==> config.mk <==
export PLATFORM = asap7
export DESIGN_NAME = enc_controller_flat
export DESIGN_NICKNAME = d
export VERILOG_FILES = /design/src/rtl/enc_controller_if.sv /design/src/rtl/enc_controller.sv /design/src/flat_wrapper.sv
export SDC_FILE = /design/constraint.sdc
export NUM_CORES = 1
export LEC_CHECK = 0
export BUFFER_PORTS_ARGS = -buffer_cell BUFx2_ASAP7_75t_R
export CAP_MARGIN = 40
export CORE_MARGIN = 1
export CORE_UTILIZATION = 40
export CORNER = BC
export CTS_BUF_LIST = BUFx8_ASAP7_75t_R
export DETAILED_ROUTE_END_ITERATION = 16
export HOLD_SLACK_MARGIN = 6.0
export PLACE_DENSITY = 0.71
export SYNTH_ARGS = -nofsm -noshare
export SYNTH_HDL_FRONTEND = slang
export SYNTH_SLANG_ARGS = --single-unit
==> constraint.sdc <==
# times in ps, capacitances in fF
create_clock -name clk -period 480 [get_ports clk]
set_input_delay 48 -clock clk [delete_from_list [all_inputs] [get_ports clk]]
set_output_delay 48 -clock clk [all_outputs]
set_load 2 [all_outputs]
==> src/rtl/enc_controller_if.sv <==
// enc_controller_if: handshake, stall and output-framing signals around the encoder controller.
interface enc_controller_if #(
    parameter int CW_CNT_W = 16
);
    logic                clr;
    logic                gen_valid;
    logic                gen_ready;
    logic                out_ready;
    logic                con_stall;
    logic                con_par_shift;
    logic                out_valid;
    logic                out_par_sel;
    logic                out_sop;
    logic                out_eop;
    logic [CW_CNT_W-1:0] cw_cnt;
    logic                busy;

    modport master (
        input  clr, gen_valid, out_ready,
        output gen_ready, con_stall, con_par_shift, out_valid, out_par_sel,
               out_sop, out_eop, cw_cnt, busy
    );

    modport slave (
        output clr, gen_valid, out_ready,
        input  gen_ready, con_stall, con_par_shift, out_valid, out_par_sel,
               out_sop, out_eop, cw_cnt, busy
    );
endinterface

==> src/rtl/enc_controller.sv <==
// enc_controller: accepts message beats, then issues parity beats, framing each codeword
// with sop/eop through a single-entry output register.
module enc_controller #(
    parameter int ENC_SYM     = 4,
    parameter int ENC_MES_LEN = 64,
    parameter int ENC_PAR_LEN = 16,
    parameter int CW_CNT_W    = 16
) (
    input logic              clk,
    input logic              rst_n,
    enc_controller_if.master bus
);
    localparam int MES_BEATS = ENC_MES_LEN / ENC_SYM;
    localparam int PAR_BEATS = ENC_PAR_LEN / ENC_SYM;
    localparam int MAX_BEATS = MES_BEATS > PAR_BEATS ? MES_BEATS : PAR_BEATS;
    localparam int BW        = MAX_BEATS > 1 ? $clog2(MAX_BEATS) : 1;

    typedef enum logic {MES, PAR} state_e;

    state_e              state_q, state_d;
    logic [BW-1:0]       beat_cnt_q, beat_cnt_d;
    logic [CW_CNT_W-1:0] cw_cnt_q, cw_cnt_d;
    logic                out_valid_q, out_par_sel_q, out_sop_q, out_eop_q;
    logic                free, acc, iss, fire, last_beat;

    // free: output slot is empty or its beat drains this cycle
    always_comb begin
        free       = !out_valid_q || bus.out_ready;
        acc        = state_q == MES && bus.gen_valid && free && !bus.clr;
        iss        = state_q == PAR && free && !bus.clr;
        fire       = acc || iss;
        last_beat  = beat_cnt_q == (state_q == MES ? BW'(MES_BEATS - 1) : BW'(PAR_BEATS - 1));
        beat_cnt_d = !fire ? beat_cnt_q : last_beat ? '0 : beat_cnt_q + BW'(1);
        state_d    = fire && last_beat ? (state_q == MES ? PAR : MES) : state_q;
        cw_cnt_d   = iss && last_beat ? cw_cnt_q + CW_CNT_W'(1) : cw_cnt_q;
    end

    always_ff @(posedge clk) begin
        if (!rst_n) begin
            state_q       <= MES;
            beat_cnt_q    <= '0;
            cw_cnt_q      <= '0;
            out_valid_q   <= 1'b0;
            out_par_sel_q <= 1'b0;
            out_sop_q     <= 1'b0;
            out_eop_q     <= 1'b0;
        end else if (bus.clr) begin
            state_q       <= MES;
            beat_cnt_q    <= '0;
            out_valid_q   <= 1'b0;
            out_par_sel_q <= 1'b0;
            out_sop_q     <= 1'b0;
            out_eop_q     <= 1'b0;
        end else begin
            state_q    <= state_d;
            beat_cnt_q <= beat_cnt_d;
            cw_cnt_q   <= cw_cnt_d;
            if (fire) begin
                out_valid_q   <= 1'b1;
                out_par_sel_q <= state_q == PAR;
                out_sop_q     <= state_q == MES && beat_cnt_q == '0;
                out_eop_q     <= iss && last_beat;
            end else if (bus.out_ready) begin
                out_valid_q   <= 1'b0;
                out_par_sel_q <= 1'b0;
                out_sop_q     <= 1'b0;
                out_eop_q     <= 1'b0;
            end
        end
    end

    assign bus.gen_ready     = state_q == MES && free && !bus.clr;
    assign bus.con_stall     = !acc;
    assign bus.con_par_shift = iss;
    assign bus.out_valid     = out_valid_q;
    assign bus.out_par_sel   = out_par_sel_q;
    assign bus.out_sop       = out_sop_q;
    assign bus.out_eop       = out_eop_q;
    assign bus.cw_cnt        = cw_cnt_q;
    assign bus.busy          = state_q == PAR || beat_cnt_q != '0;
endmodule
==> src/flat_wrapper.sv <==
// flat-port wrapper written by rule: the top's interface ports become plain ports
module enc_controller_flat 
#(
    parameter int ENC_SYM     = 4,
    parameter int ENC_MES_LEN = 64,
    parameter int ENC_PAR_LEN = 16,
    parameter int CW_CNT_W    = 16
)
  (clk, rst_n, bus_clr, bus_gen_valid, bus_out_ready, bus_gen_ready, bus_con_stall, bus_con_par_shift, bus_out_valid, bus_out_par_sel, bus_out_sop, bus_out_eop, bus_cw_cnt, bus_busy);
  enc_controller_if #(.CW_CNT_W(CW_CNT_W)) bus_i ();
  input logic clk;
  input logic rst_n;
  input wire logic [$bits(bus_i.clr)-1:0] bus_clr;
  input wire logic [$bits(bus_i.gen_valid)-1:0] bus_gen_valid;
  input wire logic [$bits(bus_i.out_ready)-1:0] bus_out_ready;
  output wire logic [$bits(bus_i.gen_ready)-1:0] bus_gen_ready;
  output wire logic [$bits(bus_i.con_stall)-1:0] bus_con_stall;
  output wire logic [$bits(bus_i.con_par_shift)-1:0] bus_con_par_shift;
  output wire logic [$bits(bus_i.out_valid)-1:0] bus_out_valid;
  output wire logic [$bits(bus_i.out_par_sel)-1:0] bus_out_par_sel;
  output wire logic [$bits(bus_i.out_sop)-1:0] bus_out_sop;
  output wire logic [$bits(bus_i.out_eop)-1:0] bus_out_eop;
  output wire logic [$bits(bus_i.cw_cnt)-1:0] bus_cw_cnt;
  output wire logic [$bits(bus_i.busy)-1:0] bus_busy;
  assign bus_i.clr = bus_clr;
  assign bus_i.gen_valid = bus_gen_valid;
  assign bus_i.out_ready = bus_out_ready;
  assign bus_gen_ready = bus_i.gen_ready;
  assign bus_con_stall = bus_i.con_stall;
  assign bus_con_par_shift = bus_i.con_par_shift;
  assign bus_out_valid = bus_i.out_valid;
  assign bus_out_par_sel = bus_i.out_par_sel;
  assign bus_out_sop = bus_i.out_sop;
  assign bus_out_eop = bus_i.out_eop;
  assign bus_cw_cnt = bus_i.cw_cnt;
  assign bus_busy = bus_i.busy;
  enc_controller #(.ENC_SYM(ENC_SYM), .ENC_MES_LEN(ENC_MES_LEN), .ENC_PAR_LEN(ENC_PAR_LEN), .CW_CNT_W(CW_CNT_W)) u_core (.clk(clk), .rst_n(rst_n), .bus(bus_i));
endmodule
Yosys cells after proc, flatten, opt, wreduce, memory -nomap -nowiden
Index checks and enable logic that the tools add are counted.
Storage, ports and cells
  bits of input ports: 5
  bits in registers: 25
  output and inout bits: 24
  logic and storage cells: 42
Operators by class
  $add $sub $neg: 2
  bitwise logic cells: 3
  eq/ne operators: 1
  reduce and logical (&&, ||, !) cells: 21
  muxes and demuxes: 8
Operator list (count)
  $add A16 B1 Y16 const B: 1
  $logic_and A1 B1 Y1: 10
  $mux W4: 2
  $mux W1: 6
  $add A4 B1 Y4 const B: 1
  $eq A4 B4 Y1: 1
  $logic_not A4 Y1: 1
  $reduce_bool A4 Y1: 1
  $logic_not A1 Y1: 3
  $logic_or A1 B1 Y1: 3
  $not A1 Y1: 3
  $reduce_and A2 Y1: 1
  $reduce_bool A2 Y1: 1
  $reduce_or A2 Y1: 1

Depth between registers and ports, before layout
Gate-level depths: netlist (run 1).
  depth after elaboration: 6
  depth in mapped cells: 6
  depth with buffers taken out: 5

Worst setup path before layout (run 1)
Ideal clock, no wire load.
  kind: register to register
  start point: reg u_core.cw_cnt_q[4], in the netlist u_core.bus.cw_cnt[4]
  end point: reg u_core.cw_cnt_q[15], in the netlist u_core.bus.cw_cnt[15]
  arrival: 173.4 ps
  buffers on the path: 0
  required time: 464.8 ps
  period minus slack after synthesis: 188.6 ps
  library setup time: 15.2 ps
  path slack: 291.4 ps
  stages on the path, launching flop included: 6
  cell sequence: DFFHQNx1 -> OR4x1 -> OR3x2 -> OR4x1 -> OAI21x1 -> AND3x2
Between the ends
  word-level cells in the longest chain between the ends: 1
Ends and longest elaborated chain
  start, declared: line enc_controller.sv:22  | logic [CW_CNT_W-1:0] cw_cnt_q, cw_cnt_d;
  start signal, assigned: line enc_controller.sv:57  | cw_cnt_q <= cw_cnt_d;
  $add A16 B1 Y16: line enc_controller.sv:35  | cw_cnt_d = iss && last_beat ? cw_cnt_q + CW_CNT_W'(1) : cw_cnt_q;
No other way between the ends.
A chain may end at the register's enable or synchronous reset.

Final worst setup path (run 1)
  start point: reg u_core.out_valid_q, in the netlist u_core.bus.out_valid
  end point: out bus_con_par_shift
Between the ends
  word-level cells in the longest chain between the ends: 4
Ends and longest elaborated chain
  start, declared: line enc_controller.sv:23  | logic out_valid_q, out_par_sel_q, out_sop_q, out_eop_q;
  start signal, assigned: line enc_controller.sv:43  | out_valid_q <= 1'b0;
  start signal, assigned: line enc_controller.sv:50  | out_valid_q <= 1'b0;
  start signal, assigned: line enc_controller.sv:59  | out_valid_q <= 1'b1;
  $logic_not A1 Y1: line enc_controller.sv:28  | free = !out_valid_q || bus.out_ready;
  $logic_or A1 B1 Y1: line enc_controller.sv:28
  $logic_and A1 B1 Y1 (2 in a row): line enc_controller.sv:30  | iss = state_q == PAR && free && !bus.clr;
  end, declared: line flat_wrapper.sv:18  | output wire logic [$bits(bus_i.con_par_shift)-1:0] bus_con_par_shift;
No other way between the ends.

==> qor.yml, run 1 <==
run_status:
  status: "finished, final reports clean"
clock_tree:
  cts_buffer_depth: 2
  cts_made_buffers: 3
  clock_sink_count: 25
  cts_resized: 0
  root_buffer: "BUFx8"
  cts_tree: "done"
  postCtsHoldBufs: 0
  htreeDepth: 1
  cts_setup_buffers: 0
  insertion_delay_ps: 35
  path_clk_slew_ps: 13
synthesis:
  synth_area_leader_cell: "DFFHQNx1"
  synthTopCellsByArea: "DFFHQNx1, INVx1, XNOR2x1, AND2x2, OR3x1"
  synth_top_area_share_pct: 39.3
  synth_xor_area_share_pct: 9.20
  ys.flop_type: "DFFHQNx1"
  synth_seq_area_share_pct: 39.3
  synth_warnings: 1
  synthAdderAreaFrac_pct: 0
  synth-simple-area-share_pct: 32.0
  syn_nets: 157
  ys_seq_elements: 25
  netlist_area_um2: 18.5
  avgSynthCellArea_um2: 0.122
  synth_compound_area_share_pct: 9.91
  synth_cell_types: 25
  synthCells: 152
  synth_comb_area_leader: "simple AND/OR/NAND/NOR gates"
  async_flop_share_pct: 0
min_path:
  hold_path.class: "in -> reg"
timing:
  setup_tns_ps: 0
  final-setup-viol-count: 0
  relSlewSlack_pct: 77.7
  rsz0062_at_grt: "false"
  clock.fmax_mhz: 4520
  setup_slack_ps: 259
  finalCritPeriodShare_pct: 46.1
  period_needed_ps: 221
  report.final.slew_viol_count: 0
  hold_viol_final: 0
  worst_pin_slew_ps: 71.5
  skew_ps: 1.24
finish:
  diodes: 0
  final_cell_mix: "INVx1, BUFx2, DFFHQNx1"
  syn2layout_area_growth_pct: 19.2
  finalNonFillerCells: 226
  fin_nets: 184
  drive_gt1_share_pct: 34.8
  layout_commonest_cell: "INVx1"
  final_area_um2: 22.1
grt:
  grt_usage_pct: 5.66
  grt_pass1_wl_um: 561
  grt_max_degree: 18
  grt_pass1_vias: 1333
  overflow: 0
critical_path:
  crit_fanout: 13
  critPathLaunchType: "register"
  path_class: "reg -> out"
  reg2regPathDepth: 5
  critical_path_arrival_ps: 173
  r2r-end: "u_core.bus.cw_cnt[15]"
  critical_path_required_ps: 432
  critPathCaptureType: "output port"
  rrSetupSlack_ps: 281
  r2r-start: "u_core.beat_cnt_q[2]"
  endpoint: "bus_con_par_shift"
  critical_path.startpoint: "u_core.bus.out_valid"
routing:
  drc: 0
  dr.pass1.iters: 5
  wl_per_cell_um: 1.46
  m4RoutedLength_um: 21
  vias_per_cell: 5.84
  drt_iter0_markers: 41
  wl_m3_um: 164
  routed_wl_um: 331
  num_vias: 1319
  ant_nets: 0
  wl_m2_um: 124
placed_design:
  pre_cts_slack_ps: 258
  place_area_um2: 21.5
  dp_hpwl_um: 260
  place.gp.congestion: 0.496
  port_buffers: 28
  dp.cells: 222
floorplanning:
  pin_count: 29
  die_w_um: 8.81
  core_um2: 43.7
  die_area_um2: 77.6
  initial_core_util_pct: 42.4
  die_y_um: 8.81
  rows: 24
power:
  vdd_drop_max_uv: 1650
  p_per_area_nw_per_um2: 6380
  p_leak_nw: 13.9
flow_run:
  drv_cap: 0
-- flip-flops by register name, summed over array words and instances, names as in the netlist --
register and count:
u_core.bus.out_par_sel 1, u_core.state_q 1, u_core.bus.out_sop 1, u_core.bus.cw_cnt 16, u_core.bus.out_valid 1, u_core.bus.out_eop 1, u_core.beat_cnt_q 4
-- stage by stage --
stage          total power, mW  utilization, %  hold slack (ps)
2_1_floorplan           0.0867               -             43.4
3_3_place_gp            0.0888            49.2             48.7
3_5_place_dp            0.0889            49.2             47.8
4_1_cts                  0.142            50.5             36.8
5_1_grt                  0.144            50.5             36.1
6_report                 0.141            50.5             37.3
-- critical path, cell delays in order, from the launching register on --
cell      delay [ps]
DFFHQNx1          44
NOR2x1            14
OR3x1             47
INVx1             13
BUFx2             17
-- worst min path at each step --
| stage | startpoint | end | depth (start not counted) |
|---|---|---|---|
| after floorplan | u_core.bus.out_par_sel | u_core.bus.out_par_sel | 2 |
| after global placement | u_core.bus.cw_cnt[15] | u_core.bus.cw_cnt[15] | 2 |
| after detailed placement | u_core.bus.out_par_sel | u_core.bus.out_par_sel | 2 |
| after CTS | bus_out_ready | u_core.bus.out_par_sel | 3 |
| after global routing | bus_out_ready | u_core.bus.out_par_sel | 3 |
| final | bus_out_ready | u_core.bus.out_par_sel | 3 |
-- power breakdown --
part / total [mW] / leakage, nW / internal (mW) / switching (mW)
Clock: 0.0547 / 0.489 / 0.0292 / 0.0255
Sequential: 0.0793 / 4.12 / 0.0789 / 0.000372
Combinational: 0.00698 / 9.24 / 0.00294 / 0.00402
Total: 0.141 / 13.9 / 0.111 / 0.0299
-- cell families (layout without fill, tap and decap cells) --
kind of cell | Yosys count | in the layout
compound gates | 18 | 18
buf+inv | 36 | 62
flops | 25 | 25
xor+xnor | 10 | 10
simple gates | 63 | 63
-- cell usage after synthesis (all sizes together), types with 4 or more instances --
| cell type | number |
|---|---|
| OR4 | 6 |
| OR2 | 4 |
| AND3 | 9 |
| OA21 | 8 |
| OR5 | 5 |
| AO21 | 5 |
| XNOR2 | 10 |
| NAND2 | 4 |
| BUF | 6 |
| INV | 30 |
| OR3 | 11 |
| DFFHQN | 25 |
| AND2 | 12 |
| NOR2 | 7 |
-- layout make-up --
cell class	count	area, um^2
clock buffer	3	0.525
clock inverter	1	0.0583
fill	249	21.6
inverter	30	1.31
multi-input combinational	91	9.48
sequential	25	7.29
tap	48	1.40
timing repair buffer	28	2.04
-- routing by layer --
layer	share of wire [%]	vias up	global-route usage (%)
M1	-	537	-
M3	50	69	11.6
M2	37	689	11.3
M7	0	-	0
M5	6.3	0	3.40
M6	0	0	0
M4	6.3	24	1.28
Power figures use the tool's default switching activity.
==> inputs of run 2 (changes only) <==
clock period = 205 ps   (was 480 ps; I/O delays follow)
==> run 2 against run 1 <==
  * Sequential power increased by 130%
  * Worst hold slack got worse by 29 ps
  * Via count increased by 1.1%
  * Total power increased by 130%
  * Largest power group unchanged
==> qor.yml, run 2 (synthesis results as in run 1) <==
finish:
  largest_register_ffs: 16
  fin_nets: 193
  diodes: 0
  syn2layout_area_growth_pct: 23.3
  layout_commonest_cell: "INVx1"
  final_cell_mix: "INVx1, BUFx2, DFFHQNx1"
  drive_gt1_share_pct: 37.4
placed_design:
  dp_hpwl_um: 273
  place.gp.congestion: 0.490
  port_buffers: 28
floorplanning:
  pin_count: 29
  initial_core_util_pct: 42.4
  die_w_um: 8.81
  rows: 24
  die_area_um2: 77.6
  core_um2: 43.7
  die_y_um: 8.81
flow_run:
  drv_cap: 0
critical_path:
  slowest_delay_ps: 44
  crit_fanout: 7
  critical_path_arrival_ps: 225
  critPathLaunchType: "register"
  slowest_stage: "DFFHQNx1"
  path_buf_inv: 1
  critPathCaptureType: "register"
  worst_path_dominant_cell_family: "simple AND/OR/NAND/NOR gates"
  crit_chain: "NOR2x1 > OR3x1 > BUFx3 > OR5x1 > XNOR2x1 > AND2x2"
  path_class: "reg -> reg"
  critical_path_required_ps: 238
clock_tree:
  cts_made_buffers: 3
  path_clk_slew_ps: 13
  cts_tree: "done"
  clock_sink_count: 25
  cts_setup_buffers: 0
  htreeDepth: 1
  insertion_delay_ps: 35
  cts_buffer_depth: 2
  postCtsHoldBufs: 0
  root_buffer: "BUFx8"
  cts_resized: 0
routing:
  num_vias: 1333
  routed_wl_um: 340
  wl_m2_um: 126
  m4RoutedLength_um: 24
  vias_per_cell: 5.67
  dr.pass1.iters: 2
  drc: 0
  drt_iter0_markers: 16
  wl_per_cell_um: 1.45
  wl_m3_um: 166
  ant_nets: 0
timing:
  clock.fmax_mhz: 5220
  worst_pin_slew_ps: 47.0
  finalCritPeriodShare_pct: 93.5
  report.final.slew_viol_count: 0
  setup_tns_ps: 0
  period_needed_ps: 192
  hold_viol_final: 0
  final-setup-viol-count: 0
  rsz0062_at_grt: "false"
  skew_ps: 1.66
  relSlewSlack_pct: 85.3
grt:
  grt_pass1_vias: 1371
  grt_pass1_wl_um: 559
  grt_max_degree: 18
  overflow: 0
  grt_usage_pct: 5.61
run_status:
  status: "finished, final reports clean"
power:
  p_per_area_nw_per_um2: 14400
  p_leak_nw: 15.2
  vdd_drop_max_uv: 3420
  totalPowerFinal_mw: 0.328
min_path:
  hold_path.class: "in -> reg"
run 2: final timing paths:
path                               start                      to  slack [ps]  cells past startpoint
hold reg to reg   u_core.bus.out_par_sel  u_core.bus.out_par_sel          46                      2
setup reg to reg    u_core.bus.out_valid    u_core.bus.cw_cnt[9]          13                      6
setup / recovery    u_core.bus.out_valid    u_core.bus.cw_cnt[9]          13                      6
hold / removal             bus_out_ready  u_core.bus.out_par_sel           9                      3
run 2: cell type report:
class	instances	area [um^2]
fill	244	20.9
multi-input combinational	91	9.48
sequential	25	7.29
timing repair buffer	37	2.83
tap	48	1.40
inverter	30	1.31
clock buffer	3	0.525
clock inverter	1	0.0437
run 2: per-layer routing:
layer	vias to the layer above	GRT usage [%]	part of all wire, %
M3	74	11.6	49
M1	558	-	-
M7	-	0	0
M5	0	3.34	6.8
M4	22	1.06	7.1
M6	0	0	0
M2	679	11.3	37
run 2: worst register-to-register path, stage by stage, from the launching register on:
cell      delay [ps]
DFFHQNx1          44
NOR2x1            14
OR3x1             37
BUFx3             25
OR5x1             37
XNOR2x1           18
AND2x2            15
run 2: power breakdown:
group          switching, mW  internal [mW]  leakage [nW]
registers           0.000504          0.185          4.12
logic                0.00986        0.00726          10.6
clock network         0.0581         0.0678         0.473
run 2: metrics by stage:
stage	hold WS (ps)	std cells	area [um^2]	setup slack, ps	util, %
floorplan	20.0	152	18.5	16.4	-
global placement	45.9	231	22.3	14.2	51.0
detailed placement	45.1	231	22.3	11.3	51.0
CTS	9.34	235	22.9	14.0	52.3
global route	9.72	235	22.9	10.2	52.3
finish	8.64	235	22.9	13.3	52.3
